File: config.mk
export PLATFORM = ihp-sg13g2
export DESIGN_NAME = multicycle_controller
export DESIGN_NICKNAME = d
export VERILOG_FILES = /design/src/rtl/cpu_ctrl_pkg.sv /design/src/rtl/wait_counter.sv /design/src/rtl/multicycle_controller.sv
export SDC_FILE = /design/constraint.sdc
export NUM_CORES = 1
export LEC_CHECK = 0
export BUFFER_PORTS_ARGS = -buffer_cell sg13g2_buf_4
export CORE_AREA = 20 20 83 86
export CTS_BUF_LIST = sg13g2_buf_2
export DETAILED_ROUTE_END_ITERATION = 10
export DIE_AREA = 0 0 103 106
export PLACE_DENSITY = 0.49
export SKIP_LAST_GASP = 1
export SLEW_MARGIN = 20
export SYNTH_ARGS = -nofsm -noshare
export SYNTH_HDL_FRONTEND = slang
export SYNTH_SLANG_ARGS = --single-unit
File: constraint.sdc
create_clock -name clk -period 0.9 [get_ports clk]
set_clock_uncertainty 0.1 [all_clocks]
set_input_delay 0.225 -clock clk [delete_from_list [all_inputs] [get_ports clk]]
set_output_delay 0.225 -clock clk [all_outputs]
set_load 0.02 [all_outputs]
File: src/rtl/cpu_ctrl_pkg.sv
// Shared definitions for the accumulator CPU control path: opcode fields and
// the multicycle controller state encoding.
package cpu_ctrl_pkg;

   // instruction[3:1] class codes
   localparam logic [2:0] OP_LDA = 3'b000;
   localparam logic [2:0] OP_STA = 3'b001;
   localparam logic [2:0] OP_ADA = 3'b010;
   localparam logic [2:0] OP_ANA = 3'b011;
   localparam logic [2:0] OP_JMP = 3'b100;
   localparam logic [2:0] OP_LDI = 3'b101;

   // full 4-bit register-register codes
   localparam logic [3:0] OP_MVR = 4'b1100;
   localparam logic [3:0] OP_ADR = 4'b1101;
   localparam logic [3:0] OP_ANR = 4'b1110;
   localparam logic [3:0] OP_ORR = 4'b1111;

   typedef enum logic [3:0] {
      IF     = 4'd0,
      DEC    = 4'd1,
      LDI    = 4'd2,
      MVR    = 4'd3,
      RT     = 4'd4,
      RT_WB  = 4'd5,
      IF2    = 4'd6,
      MEM_RD = 4'd7,
      MEM_WR = 4'd8,
      JMP    = 4'd9,
      WB     = 4'd10
   } ctrl_state_t;

   function automatic logic is_mem_state(input ctrl_state_t s);
      return s inside {IF, IF2, MEM_RD, MEM_WR};
   endfunction

endpackage

File: src/rtl/wait_counter.sv
// Per-state wait counter: clears on state entry, counts up while enabled and
// flags the final cycle of the stretched state.
module wait_counter #(
   parameter int CNT_W = 1,
   parameter int LAST  = 0
) (
   input  logic clk,
   input  logic rst,
   input  logic clr,
   input  logic en,
   output logic last
);

   localparam logic [CNT_W-1:0] LAST_V = CNT_W'(LAST);

   logic [CNT_W-1:0] cnt_q;

   always_ff @(posedge clk or posedge rst) begin
      if (rst)
         cnt_q <= '0;
      else if (clr)
         cnt_q <= '0;
      else if (en && !last)
         cnt_q <= cnt_q + 1'b1;
   end

   assign last = (cnt_q == LAST_V);

endmodule

File: src/rtl/multicycle_controller.sv
// Multicycle control FSM for the 4-bit-opcode accumulator datapath; drives all
// load strobes and mux selects from the current state and wait counter.
module multicycle_controller
   import cpu_ctrl_pkg::*;
#(
   parameter int WAIT_CYCLES = 0
) (
   input  logic       clk,
   input  logic       rst,
   input  logic [3:0] instruction,
   input  logic       out_jump_sel,
   input  logic       stall,
   output logic       ld_PC,
   output logic       cen_PC,
   output logic       ld_IR,
   output logic       ld_DI,
   output logic       ld_ALU,
   output logic       write_en_rf,
   output logic       ld_CZN,
   output logic       ld_TR,
   output logic       sel_IR_3_2,
   output logic       sel_DI_4_3,
   output logic       sel_RF_write_src_TR_12_5,
   output logic       sel_RF_write_src_ALU,
   output logic       sel_RF_write_src_reg1,
   output logic       sel_MEM_src_TR,
   output logic       sel_MEM_src_PC,
   output logic       sel_ALU_src_reg1,
   output logic       sel_ALU_src_TR,
   output logic       sel_CZN_src_RF,
   output logic       sel_CZN_src_ALU,
   output logic       sel_PC_src_jump,
   output logic       MEM_read,
   output logic       MEM_write,
   output logic [3:0] state,
   output logic       instr_done
);

   localparam int CNT_W = (WAIT_CYCLES < 1) ? 1 : $clog2(WAIT_CYCLES + 1);

   ctrl_state_t state_q, state_n;
   logic        last, mem_st, final_cyc, stalled, cnt_clr;

   assign mem_st    = is_mem_state(state_q);
   assign final_cyc = !mem_st || last;
   assign stalled   = (state_q == IF) && stall;
   // Any state change (or a stall in IF) restarts the wait count for the next state.
   assign cnt_clr   = (state_n != state_q) || stalled;

   wait_counter #(
      .CNT_W (CNT_W),
      .LAST  (WAIT_CYCLES)
   ) u_wait_counter (
      .clk  (clk),
      .rst  (rst),
      .clr  (cnt_clr),
      .en   (mem_st),
      .last (last)
   );

   always_ff @(posedge clk or posedge rst) begin
      if (rst)
         state_q <= IF;
      else
         state_q <= state_n;
   end

   always_comb begin
      state_n = state_q;
      unique case (state_q)
         IF:      if (!stall && last) state_n = DEC;
         DEC: begin
            if (instruction[3:1] == OP_LDI)
               state_n = LDI;
            else if (instruction == OP_MVR)
               state_n = MVR;
            else if (instruction inside {OP_ADR, OP_ANR, OP_ORR})
               state_n = RT;
            else
               state_n = IF2;
         end
         RT:      state_n = RT_WB;
         IF2: begin
            if (last) begin
               if (instruction[3:1] == OP_STA)
                  state_n = MEM_WR;
               else if (instruction[3:1] == OP_JMP)
                  state_n = JMP;
               else
                  state_n = MEM_RD;
            end
         end
         MEM_RD:  if (last) state_n = WB;
         MEM_WR:  if (last) state_n = IF;
         LDI, MVR, RT_WB, JMP, WB: state_n = IF;
         default: state_n = IF;
      endcase
   end

   always_comb begin
      ld_PC                    = 1'b0;
      cen_PC                   = 1'b0;
      ld_IR                    = 1'b0;
      ld_DI                    = 1'b0;
      ld_ALU                   = 1'b0;
      write_en_rf              = 1'b0;
      ld_CZN                   = 1'b0;
      ld_TR                    = 1'b0;
      sel_IR_3_2               = 1'b0;
      sel_DI_4_3               = 1'b0;
      sel_RF_write_src_TR_12_5 = 1'b0;
      sel_RF_write_src_ALU     = 1'b0;
      sel_RF_write_src_reg1    = 1'b0;
      sel_MEM_src_TR           = 1'b0;
      sel_MEM_src_PC           = 1'b0;
      sel_ALU_src_reg1         = 1'b0;
      sel_ALU_src_TR           = 1'b0;
      sel_CZN_src_RF           = 1'b0;
      sel_CZN_src_ALU          = 1'b0;
      sel_PC_src_jump          = 1'b0;
      MEM_read                 = 1'b0;
      MEM_write                = 1'b0;
      instr_done               = 1'b0;
      // Reset masks everything combinationally so an abort is seen at once.
      if (!rst) begin
         unique case (state_q)
            IF: if (!stall) begin
               MEM_read       = 1'b1;
               sel_MEM_src_PC = 1'b1;
               ld_IR          = last;
               ld_PC          = last;
            end
            LDI: begin
               ld_DI      = 1'b1;
               instr_done = 1'b1;
            end
            MVR: begin
               sel_IR_3_2            = 1'b1;
               sel_RF_write_src_reg1 = 1'b1;
               write_en_rf           = 1'b1;
               ld_CZN                = 1'b1;
               sel_CZN_src_ALU       = 1'b1;
               instr_done            = 1'b1;
            end
            RT: begin
               sel_IR_3_2       = 1'b1;
               sel_ALU_src_reg1 = 1'b1;
               ld_ALU           = 1'b1;
               ld_CZN           = 1'b1;
               sel_CZN_src_ALU  = 1'b1;
            end
            RT_WB: begin
               sel_RF_write_src_ALU = 1'b1;
               write_en_rf          = 1'b1;
               instr_done           = 1'b1;
            end
            IF2: begin
               MEM_read       = 1'b1;
               sel_MEM_src_PC = 1'b1;
               ld_TR          = last;
               ld_PC          = last;
            end
            MEM_RD: begin
               MEM_read       = 1'b1;
               sel_MEM_src_TR = 1'b1;
               if (last) begin
                  if (instruction[3:1] == OP_LDA) begin
                     ld_DI = 1'b1;
                  end else begin
                     sel_ALU_src_TR  = 1'b1;
                     ld_ALU          = 1'b1;
                     ld_CZN          = 1'b1;
                     sel_CZN_src_ALU = 1'b1;
                  end
               end
            end
            WB: begin
               write_en_rf = 1'b1;
               if (instruction[3:1] == OP_LDA)
                  sel_DI_4_3 = 1'b1;
               else
                  sel_RF_write_src_ALU = 1'b1;
               instr_done = 1'b1;
            end
            MEM_WR: begin
               MEM_write      = 1'b1;
               sel_MEM_src_TR = 1'b1;
               instr_done     = final_cyc;
            end
            JMP: begin
               ld_PC           = out_jump_sel;
               sel_PC_src_jump = out_jump_sel;
               instr_done      = 1'b1;
            end
            default: ;
         endcase
      end
   end

   assign state = state_q;

endmodule

# Word level (Yosys, flattened, before mapping)
# Index checks and enable logic that the tools add are counted.
[totals]
regBits = 5
output_inout_bits = 27
inputBits = 8
[op_classes]
n_reduce_logical = 17
muxes = 56
eq_ne = 18
bitwise = 1
add_sub_neg = 1
[op_table]
columns = ["op", "count"]
rows = [
  ["2-to-1 mux 1 bit", 38],
  ["== test 4 bit, second input constant", 7],
  ["2-to-1 mux 4 bit", 6],
  ["one-hot mux 4 bit (6 select lines)", 1],
  ["== test 4 x 3 -> 1 bit, second input constant", 4],
  ["one-hot mux 1 bit (2 select lines)", 7],
  ["== test 4 x 2 -> 1 bit, second input constant", 2],
  ["== test 3 bit, second input constant", 2],
  ["2-to-1 mux 3 bit", 2],
  ["OR reduction 2 bit", 3],
  ["OR reduction 5 bit", 1],
  ["== test 4 x 1 -> 1 bit, second input constant", 1],
  ["logical NOT 4 bit", 1],
  ["!= test 4 bit", 1],
  ["nonzero test 4 bit", 1],
  ["== test 3 x 1 -> 1 bit, second input constant", 1],
  ["logical AND 1 bit", 3],
  ["logical NOT 3 bit", 1],
  ["one-hot mux 1 bit (3 select lines)", 1],
  ["nonzero test 3 bit", 1],
  ["OR reduction 3 bit", 1],
  ["logical NOT 1 bit", 2],
  ["logical OR 1 bit", 2],
  ["2-to-1 mux 2 bit", 1],
  ["3 further kinds", 3],
]

# Longest topological paths before layout
# Gate-level depths: netlist of run 1.
[depth]
word_depth = 9
mapped_depth = 6

# Cells and area by module
# A second synthesis of run 1 with hierarchy kept.
[hier_totals]
hier_cells = 109
area_unflattened_um2 = 1293.6
[by_module_without_submodules]
columns = ["module", "cells_per_inst", "instances", "area_per_inst_um2"]
rows = [
  ["multicycle_controller", 105, 1, 1212.0],
  ["wait_counter", 4, 1, 81.6],
]

# Worst setup path after synthesis of run 1
# No wires, ideal clock.
[synth_path]
path_type = "reg-to-output"
startpoint = "register state_q[1], in the netlist state[1]"
endpoint = "output port sel_CZN_src_ALU"
arrival_ns = 0.922
path_slack_ns = -0.347
path_stages_with_launch = 6
path_buffers = 2
cell_sequence = "dfrbpq_1 buf_8 nand2_1 nand2b_1 a21oi_1 buf_1"
[synth_via]
elab_chain_cells = 4
[synth_rtl]
columns = ["item", "line_no", "source"]
rows = [
  ["start, declared", "multicycle_controller.sv:41", "ctrl_state_t state_q, state_n;"],
  ["start signal, assigned", "multicycle_controller.sv:65", "state_q <= state_n;"],
  ["== test 4 x 2 -> 1 bit / == test 4 x 3 -> 1 bit (equally long branches)", "n/a", ""],
  ["OR reduction 2 bit (no line)", "n/a", ""],
  ["one-hot mux 1 bit (2 select lines) *", "n/a", ""],
  ["2-to-1 mux 1 bit *", "n/a", ""],
  ["end, declared", "multicycle_controller.sv:31", "output logic sel_CZN_src_ALU,"],
]
# Every way passes the cells marked *; elsewhere a longest branch is shown, timed or not.

# Worst setup path in the final report of run 1
[layout_path]
startpoint = "register state_q[3], in the netlist state[3]"
endpoint = "output port ld_PC"
[layout_via]
elab_chain_cells = 3
[layout_rtl]
columns = ["item", "line_no", "source"]
rows = [
  ["== test 4 bit (tied with other cells)", "multicycle_controller.sv:126", "unique case (state_q)"],
  ["one-hot mux 1 bit (3 select lines) *", "multicycle_controller.sv:126", ""],
  ["2-to-1 mux 1 bit *", "multicycle_controller.sv:125", "if (!rst) begin"],
  ["end, declared", "multicycle_controller.sv:13", "output logic ld_PC,"],
]
# Marks and branches as above.

==> metrics.txt, run 1 <==
status=complete, but fails checks; failing checks=negative setup slack; die area=10,900 um2; Seq pwr share=20.3%; CTS sink count=4; CP arrival=0.87 ns; initial antenna violation count=0; peak supply drop=7710 uV; most common cell after layout, fill and taps aside=buf_1; design area=2120 um2; Final min period=1.20 ns; crit-path max cell delay=0.22 ns; RSZ-0062 raised after global routing=yes; Crit Path Class=reg2out; max-cap violations=0; crit-path max FO=4; proportion of layout cells with a drive suffix above 1=around 59%; Port Buffers=31; crit path buf inv count=1; clock root buffer=buf_2; most frequent cells in the layout=buf_1, buf_4, buf_2, buf_8, a21oi_2; combinational fraction of design power=74.3%; Avg Inst Size Synth=12.0 um2; Layout area overhead=102%; CTS Buf Count=3; Core Box Area=3770 um2; Hold Path Class=in2reg; n_taps=0; initial core utilization=between 20% and 30%; Post-DP HPWL=2760 um; Crit. path cell count=4; crit end category=output pin; Total Wirelength=3420 um; PnR worst setup slack=-0.298 ns; required time worst endpoint=0.57 ns; register area share after synthesis=18.6%; cell depth of the worst flop-to-flop path=5; Seq cells post-synth=4; ANT cells=0; # H-tree levels=1; DP Cell Count=148; first-pass iteration count of the detailed router=4; Hold Slack=0.263 ns; Row Count=16; DR iter-0 viols=41; area post-placement=between 1500 and 2000 um2; grt total ovfl=0; max-fanout violation count=0; post-synth cell types=27; gr usage total=4.32%; Worst path slowest cell=and4_2; pin count of the biggest net entering global routing=9; switching pwr=0.848 mW; period utilization=133%; maximum clock frequency=~830 MHz; warnings from Yosys=1; worst-margin pin slew=0.167 ns; Clk pwr share=5.4%; drt via density=slightly below 5; hold path depth=4; clock latency at the later pin of the worst-skew pair=0.14 ns; WL Metal4=47 um; Critical Path Start Type=flop; Cells after Synth=a little under 90; mean routed wirelength per cell=20.8 um; Worst slew margin=93.3%; Mapped Area=between 1000 and 1500 um2; setup violators final=26; clk buf depth=2; clock-pin slew on the worst setup and hold paths=0.03 ns; fin nets=between 150 and 200; Lkg Pwr=about 120 nW; hold-fix buffers at CTS=0; final total power=2.08 mW; I/O pin count=35; DRT Metal2 WL=1970 um; pre-CTS WS=-0.275 ns; Internal Pwr Total=between 1 and 1.5 mW; CTS tree=done; fillers=229; first-pass GRT wire length=5180 um; Detail Route Metal3 WL=1410 um; vias post-DR=796; vias in the first global route=831; gp weighted congestion=0.511; Cell Pwr Density=977 nW/um2; delay-heaviest family, CP=simple AND/OR/NAND/NOR gates; Die H=106 um; die width=103 um; max-slew violation count=0; switching share of power=between 40 and 50%; critical-path cell list=nor2b_2 > and4_2 > or2_1 > buf_8; fin cells=164; ANT nets after route=0; # DRC=0; Hold Vio Cnt, Final=0; max reg flops=4
==> timing repair <==
| action | CTS | global route |
|---|---|---|
| cloned | 0 | 0 |
| setup buffers | 8 | 7 |
| endpoints found under the hold margin | 0 | 0 |
| resized for setup | 36 | 15 |
| setup endpoints to repair | 26 | 28 |
| pin swaps | 12 | 5 |
==> power by group through the flow <==
stage | sequential, mW | combinational (mW) | clock [mW]
2_1_floorplan | 0.410 | 0.717 | 0
3_3_place_gp | 0.417 | 1.14 | 0
3_5_place_dp | 0.419 | 1.14 | 0
4_1_cts | 0.423 | 1.41 | 0.110
5_1_grt | 0.432 | 1.67 | 0.121
6_report | 0.422 | 1.54 | 0.111
==> through the flow <==
stage               TNS (ns)  util [%]
global placement       -4.03      45.2
CTS                    -5.49      52.7
global route           -7.00      56.3
floorplan              -2.37         -
finish                 -5.46      56.3
detailed placement     -4.11      45.2
==> final timing paths <==
check                                        start  slack, ns                  to
worst min register to register  state[0]$_DFF_PP0_       0.34  state[3]$_DFF_PP0_
worst max register to register  state[3]$_DFF_PP0_      -0.06  state[0]$_DFF_PP0_
max in group asynchronous                      rst       0.26  state[2]$_DFF_PP0_
worst min-delay path                instruction[0]       0.26  state[0]$_DFF_PP0_
worst max-delay path            state[3]$_DFF_PP0_      -0.30               ld_PC
min in group asynchronous                      rst       0.41  state[0]$_DFF_PP0_
==> worst min-delay path: stages <==
cell     delay, ns
buf_4         0.06
nor2_1        0.05
nand4_1       0.05
nand3_1       0.07
==> layer usage <==
metal	share of wire, %	GRT usage (%)
Metal4	1.4	0
Metal2	58	11.5
Metal3	41	6.52
Metal5	0	0
==> final cells by class <==
type	instances	area [um2]	share of cell area (%)
timing repair buffer	80	1010	47.7
clock buffer	3	27.2	1.28
tie	3	21.8	1.02
inverter	4	30.8	1.45
sequential	4	203	9.56
multi-input combinational	70	827	38.9
==> Yosys cell counts <==
library cell	count	area share (%)
nor2_1	12	8.3
a21oi_1	11	9.5
nand2_1	11	7.6
nand2b_1	5	4.3
nor3_1	5	4.3
buf_1	4	2.8
dfrbpq_1	4	19
nand3_1	4	3.4
o21ai_1	4	3.4
buf_8	3	6.7
inv_1	3	1.5
and2_1	2	1.7
nand3b_1	2	2.4
nand4_1	2	2.1
nor2b_2	2	2.4
or2_1	2	1.7
xor2_1	2	2.8
and4_1	1	1.4
buf_16	1	4.3
buf_4	1	1.4
inv_4	1	1.0
mux2_2	1	1.9
nor3_2	1	1.5
nor4_1	1	1.0
nor4_2	1	2.1
or3_1	1	1.2
tielo	1	0.69
==> cell families (layout without fill, tap and decap cells) <==
logic type	Yosys count	after routing	synth area share, %
xor gates and xnor gates	2	2	2.75
DFF	4	4	18.6
other	1	3	0.688
AOI/OAI and AO/OA	15	15	12.9
buffers and inverters	13	87	17.7
and+or+nand+nor	52	52	45.4
muxes	1	1	1.89
(Power assumes the default switching activity.)
==> run 2, diff against run 1 <==
PLACE_DENSITY = 0.61   (was 0.49)
==> metrics.txt, run 2 (synthesis gave the netlist of run 1 again) <==
gr usage total=4.62%; drt via density=5.25; first-pass GRT wire length=~5500 um; ANT nets after route=0; # H-tree levels=1; final total power=about 2.2 mW; Core Box Area=3770 um2; Layout area overhead=104%; GRT Metal3 Usage=6.91%; clk buf depth=2; Post-DP HPWL=~2700 um; grt total ovfl=0; required time worst endpoint=0.57 ns; die area=10,900 um2; crit path buf inv count=1; Port Buffers=31; Seq pwr share=approximately 20%; Critical path origin=state[0]$_DFF_PP0_; # DRC=0; n_taps=0; die width=103 um; Hold Vio Cnt, Final=0; fin nets=176; peak supply drop=7860 uV; max-fanout violation count=0; hold-fix buffers at CTS=0; worst setup path endpoint=ld_CZN; proportion of layout cells with a drive suffix above 1=51.8%; clock root buffer=buf_2; crit end category=output pin; max reg flops=4; maximum clock frequency=814 MHz; crit-path max FO=7; crit-path max cell delay=0.23 ns; Lkg Pwr=123 nW; mean routed wirelength per cell=about 23 um; CP arrival=around 0.90 ns; gp weighted congestion=0.519; most common cell after layout, fill and taps aside=buf_1; pin count of the biggest net entering global routing=9; Total Wirelength=between 3000 and 4000 um; Die H=106 um; ANT cells=0; most crowded layer after global routing=Metal2; initial core utilization=27.9%; Crit. path cell count=4; Internal Pwr Total=1.28 mW; R2R Path Start=state[0]$_DFF_PP0_; combinational fraction of design power=75.3%; DR iter-0 viols=63; r2r endpoint=state[0]$_DFF_PP0_; Crit Path Class=reg2out; failing checks=negative setup slack; Final min period=1.23 ns; pre-CTS WS=-0.272 ns; Critical Path Start Type=flop; vias post-DR=about 870; RSZ-0062 raised after global routing=yes; Metal4 usage=0%; setup violators final=27; I/O pin count=35; delay-heaviest family, CP=simple AND/OR/NAND/NOR gates; status=complete, but fails checks; period utilization=136%; first-pass iteration count of the detailed router=4; FF-to-FF setup slack=-0.11 ns; switching share of power=between 40% and 50%; max-cap violations=0; Hold Slack=0.266 ns; critical-path cell list=nand2_2 > nand2b_2 > a21oi_2 > buf_8; clock latency at the later pin of the worst-skew pair=0.14 ns; CTS sink count=4; Post-Route Setup TNS=-5.96 ns; switching pwr=slightly below 0.9 mW; max-slew violation count=0; most frequent cells in the layout=buf_1, buf_4, buf_8; Worst slew margin=93.2%; PnR worst setup slack=-0.328 ns; Row Count=16; Metal2 global-route usage=roughly 12%; worst-margin pin slew=0.171 ns; final core utilization=56.9%; Clk pwr share=5.2%; Hold Path Class=in2reg; Worst path slowest cell=dfrbpq_2; vias in the first global route=~850; Cell Pwr Density=1010 nW/um2; initial antenna violation count=0; CTS Buf Count=3; CTS tree=done; cell depth of the worst flop-to-flop path=6; clock-pin slew on the worst setup and hold paths=0.03 ns
[run 2: cell types whose count changed in the layout (fill, tap and decap cells not counted), moves of 2 or more]
| cell | change |
|---|---|
| a21oi_1 | +2 |
| a21oi_2 | -2 |
| buf_1 | +7 |
| buf_16 | +2 |
| buf_2 | -5 |
| buf_8 | -2 |
| inv_1 | +2 |
| inv_2 | -2 |
[run 2: how the worst min path moves through the flow]
stage                       startpoint            endpoint  slack, ns  cells past startpoint
floorplan               instruction[2]  state[0]$_DFF_PP0_       0.24                      2
global placement    state[2]$_DFF_PP0_  state[1]$_DFF_PP0_       0.33                      3
detailed placement  state[2]$_DFF_PP0_  state[1]$_DFF_PP0_       0.33                      3
CTS                     instruction[0]  state[0]$_DFF_PP0_       0.25                      4
global route            instruction[0]  state[0]$_DFF_PP0_       0.28                      4
finish                  instruction[0]  state[0]$_DFF_PP0_       0.27                      4
[run 2: per-stage QoR]
step	area (um2)	cells
2_1_floorplan	1150	90
3_3_place_gp	1700	148
3_5_place_dp	1700	148
4_1_cts	2050	164
5_1_grt	2150	166
6_report	2150	166
[run 2: power by group through the flow]
stage	Sequential [mW]	Clock [mW]	Combinational, mW
after global routing	0.428	0.121	1.74
after CTS	0.415	0.119	1.47
after floorplan	0.410	0	0.717
after detailed placement	0.426	0	1.11
final	0.423	0.112	1.63
after global placement	0.427	0	1.10
[run 2: area by class of cell]
type                    instances  area (um2)
clock buffers                   3        27.2
fillers                       222        1630
inverters                       4        27.2
multi-input cells              70         806
flip-flops and latches          4         203
tie cells                       3        21.8
repair buffers                 82        1060
[run 2: what timing repair did]
item	CTS	global route
pin swaps	10	9
gates resized for setup	28	14
endpoints found under the hold margin	0	0
setup endpoints to repair	25	28
setup buffers	14	5
[run 2: metal layers]
layer	vias up	part of all wire [%]	wire length, um
Metal2	399	54	2050
Metal3	25	40	1500
Metal5	-	0	0
Metal4	0	5.9	222
Metal1	447	-	-
[run 2: tightest hold or removal path: stages]
cell     delay [ns]
buf_4          0.06
nor2_1         0.05
nand4_1        0.06
nand3_1        0.07
==> run 3, diff against run 2 <==
ABC_AREA = 1   (was default)
BUFFER_PORTS_ARGS = -buffer_cell sg13g2_buf_2   (was -buffer_cell sg13g2_buf_4)
PLACE_DENSITY = 0.56   (was 0.61)
==> metrics.txt, run 3 <==
Crit Path Class=reg2out; CP arrival=0.90 ns; max-cap violations=0; Seq pwr share=25.6%; required time worst endpoint=between 0.5 and 0.6 ns; gp weighted congestion=0.543; drt via density=4.42; die width=103 um; Avg Inst Size Synth=roughly 9.4 um2; Simple-Gate Fraction of Synth Area=52.7%; Lkg Pwr=141 nW; failing checks=negative setup slack; Die H=106 um; gr usage total=3.62%; switching pwr=0.623 mW; mux contribution to synthesized area=0%; main combinational cell family by area after synthesis=simple AND/OR/NAND/NOR gates; count leader, synth=inv_1; PnR worst setup slack=-0.329 ns; hold-fix buffers at CTS=0; post-synth cell types=17; peak supply drop=8060 uV; pin count of the biggest net entering global routing=6; Mapped Area=between 800 and 900 um2; Port Buffers=31; CTS Buf Count=3; Clk pwr share=6.9%; Core Box Area=3770 um2; Internal Pwr Total=0.920 mW; clock-pin slew on the worst setup and hold paths=0.03 ns; clock root buffer=buf_2; most frequent cells in the layout=buf_1, buf_2, nand3_1; worst-margin pin slew=0.156 ns; fillers=243; Final min period=1.23 ns; Row Count=16; crit-path max FO=5; first-pass iteration count of the detailed router=4; mean routed wirelength per cell=~18 um; period utilization=137%; Cell Pwr Density=874 nW/um2; Total Wirelength=2920 um; ANT nets after route=0; pre-CTS WS=-0.265 ns; max reg flops=4; DR iter-0 viols=25; max-fanout violation count=0; maximum clock frequency=814 MHz; Post-DP HPWL=between 2000 and 2500 um; commonest cells in the netlist=inv_1, nand2_1, nand3_1; CTS sink count=4; fin nets=approximately 170; combinational fraction of design power=67.6%; initial core utilization=23.3%; proportion of layout cells with a drive suffix above 1=51.2%; Hold Path Class=in2reg; status=complete, but fails checks; Hold Slack=around 0.30 ns; initial antenna violation count=0; n_taps=0; most common cell after layout, fill and taps aside=buf_1; Synth top area share=between 20% and 30%; Hold Vio Cnt, Final=0; ANT cells=0; vias in the first global route=721; I/O pin count=35; Post-Route Setup TNS=-5.93 ns; area post-placement=roughly 1400 um2; # DRC=0; setup violators final=23; Seq cells post-synth=4; complex-gate fraction of the synthesized area=~5.2%; clk buf depth=2; Synth area leader=dfrbpq_1; clock latency at the later pin of the worst-skew pair=0.13 ns; first-pass GRT wire length=4370 um; Cells after Synth=93; CTS tree=done; RSZ-0062 raised after global routing=yes; warnings from Yosys=1; Worst slew margin=93.8%; vias post-DR=716; design area=1770 um2; top_reg_cell synth=dfrbpq_1; crit end category=output pin; # H-tree levels=1; leading post-synthesis cells by cell area=dfrbpq_1, nand2_1, nand3_1; switching share of power=40.4%; max-slew violation count=0; Critical Path Start Type=flop; grt total ovfl=0; final core utilization=46.8%; Layout area overhead=101%; register area share after synthesis=22.3%; xor and xnor fraction of the mapped netlist area=0%; die area=10,900 um2
## run 3: cell count changes after synthesis, sizes merged, moves of 3 or more
cell,change
nor3,-5
nand2,+10
a21oi,-10
inv,+20
buf,-5
nand2b,-3
nand3,+12
## run 3: metal layers
| metal | vias up | global-route usage (%) | share of wire (%) | wire (um) |
|---|---|---|---|---|
| Metal5 | - | 0 | 0 | 0 |
| Metal4 | 0 | 0 | 1.1 | 32 |
| Metal3 | 10 | 5.13 | 38 | 1120 |
| Metal2 | 292 | 10.1 | 61 | 1770 |
| Metal1 | 414 | - | - | - |
## run 3: kinds of logic after synthesis
logic type      count (synthesis)
other cells                     1
flops                           4
simple gates                   55
buf+inv                        28
compound gates                  5
## run 3: cell type report
class                   instances  area (um2)  share of cell area (%)
clock buffers                   3        27.2                    1.54
flip-flops and latches          4         203                    11.5
multi-input cells              60         588                    33.3
repair buffers                 68         764                    43.3
tie cells                       3        21.8                    1.23
inverters                      24         161                    9.15
## run 3: power groups by stage
stage	logic (mW)	registers [mW]	clock network, mW
after floorplan	0.403	0.424	0
after global placement	0.780	0.394	0
after detailed placement	0.783	0.396	0
after CTS	0.992	0.397	0.106
after global routing	1.13	0.399	0.116
final	1.04	0.395	0.106
## run 3: per-stage QoR
| step | std cells | total power [mW] |
|---|---|---|
| 2_1_floorplan | 95 | 0.828 |
| 3_3_place_gp | 152 | 1.17 |
| 3_5_place_dp | 152 | 1.18 |
| 4_1_cts | 162 | 1.50 |
| 5_1_grt | 162 | 1.65 |
| 6_report | 162 | 1.54 |
## run 3: critical path: stages, from the launching register on
cell,delay [ns]
dfrbpq_2,0.21
nor3_2,0.16
buf_1,0.12
nand2_2,0.06
o21ai_1,0.10
buf_2,0.12
## run 3: repair_timing
action,4_1_cts,5_1_grt
setup endpoints to repair,21,25
pin swaps,5,5
gates resized for setup,26,10
setup buffers,7,5
## run 3: worst paths after layout
| check | from | to | cells after the start | slack [ns] |
|---|---|---|---|---|
| max | state[3]$_DFF_PP0_ | ld_DI | 5 | -0.33 |
| min | instruction[0] | state[1]$_DFF_PP0_ | 4 | 0.30 |
| max reg2reg | state[3]$_DFF_PP0_ | state[2]$_DFF_PP0_ | 7 | -0.05 |
| min in group asynchronous | rst | state[3]$_DFF_PP0_ | 3 | 0.38 |
| min reg2reg | state[1]$_DFF_PP0_ | state[3]$_DFF_PP0_ | 5 | 0.39 |
| max in group asynchronous | rst | state[1]$_DFF_PP0_ | 3 | 0.30 |
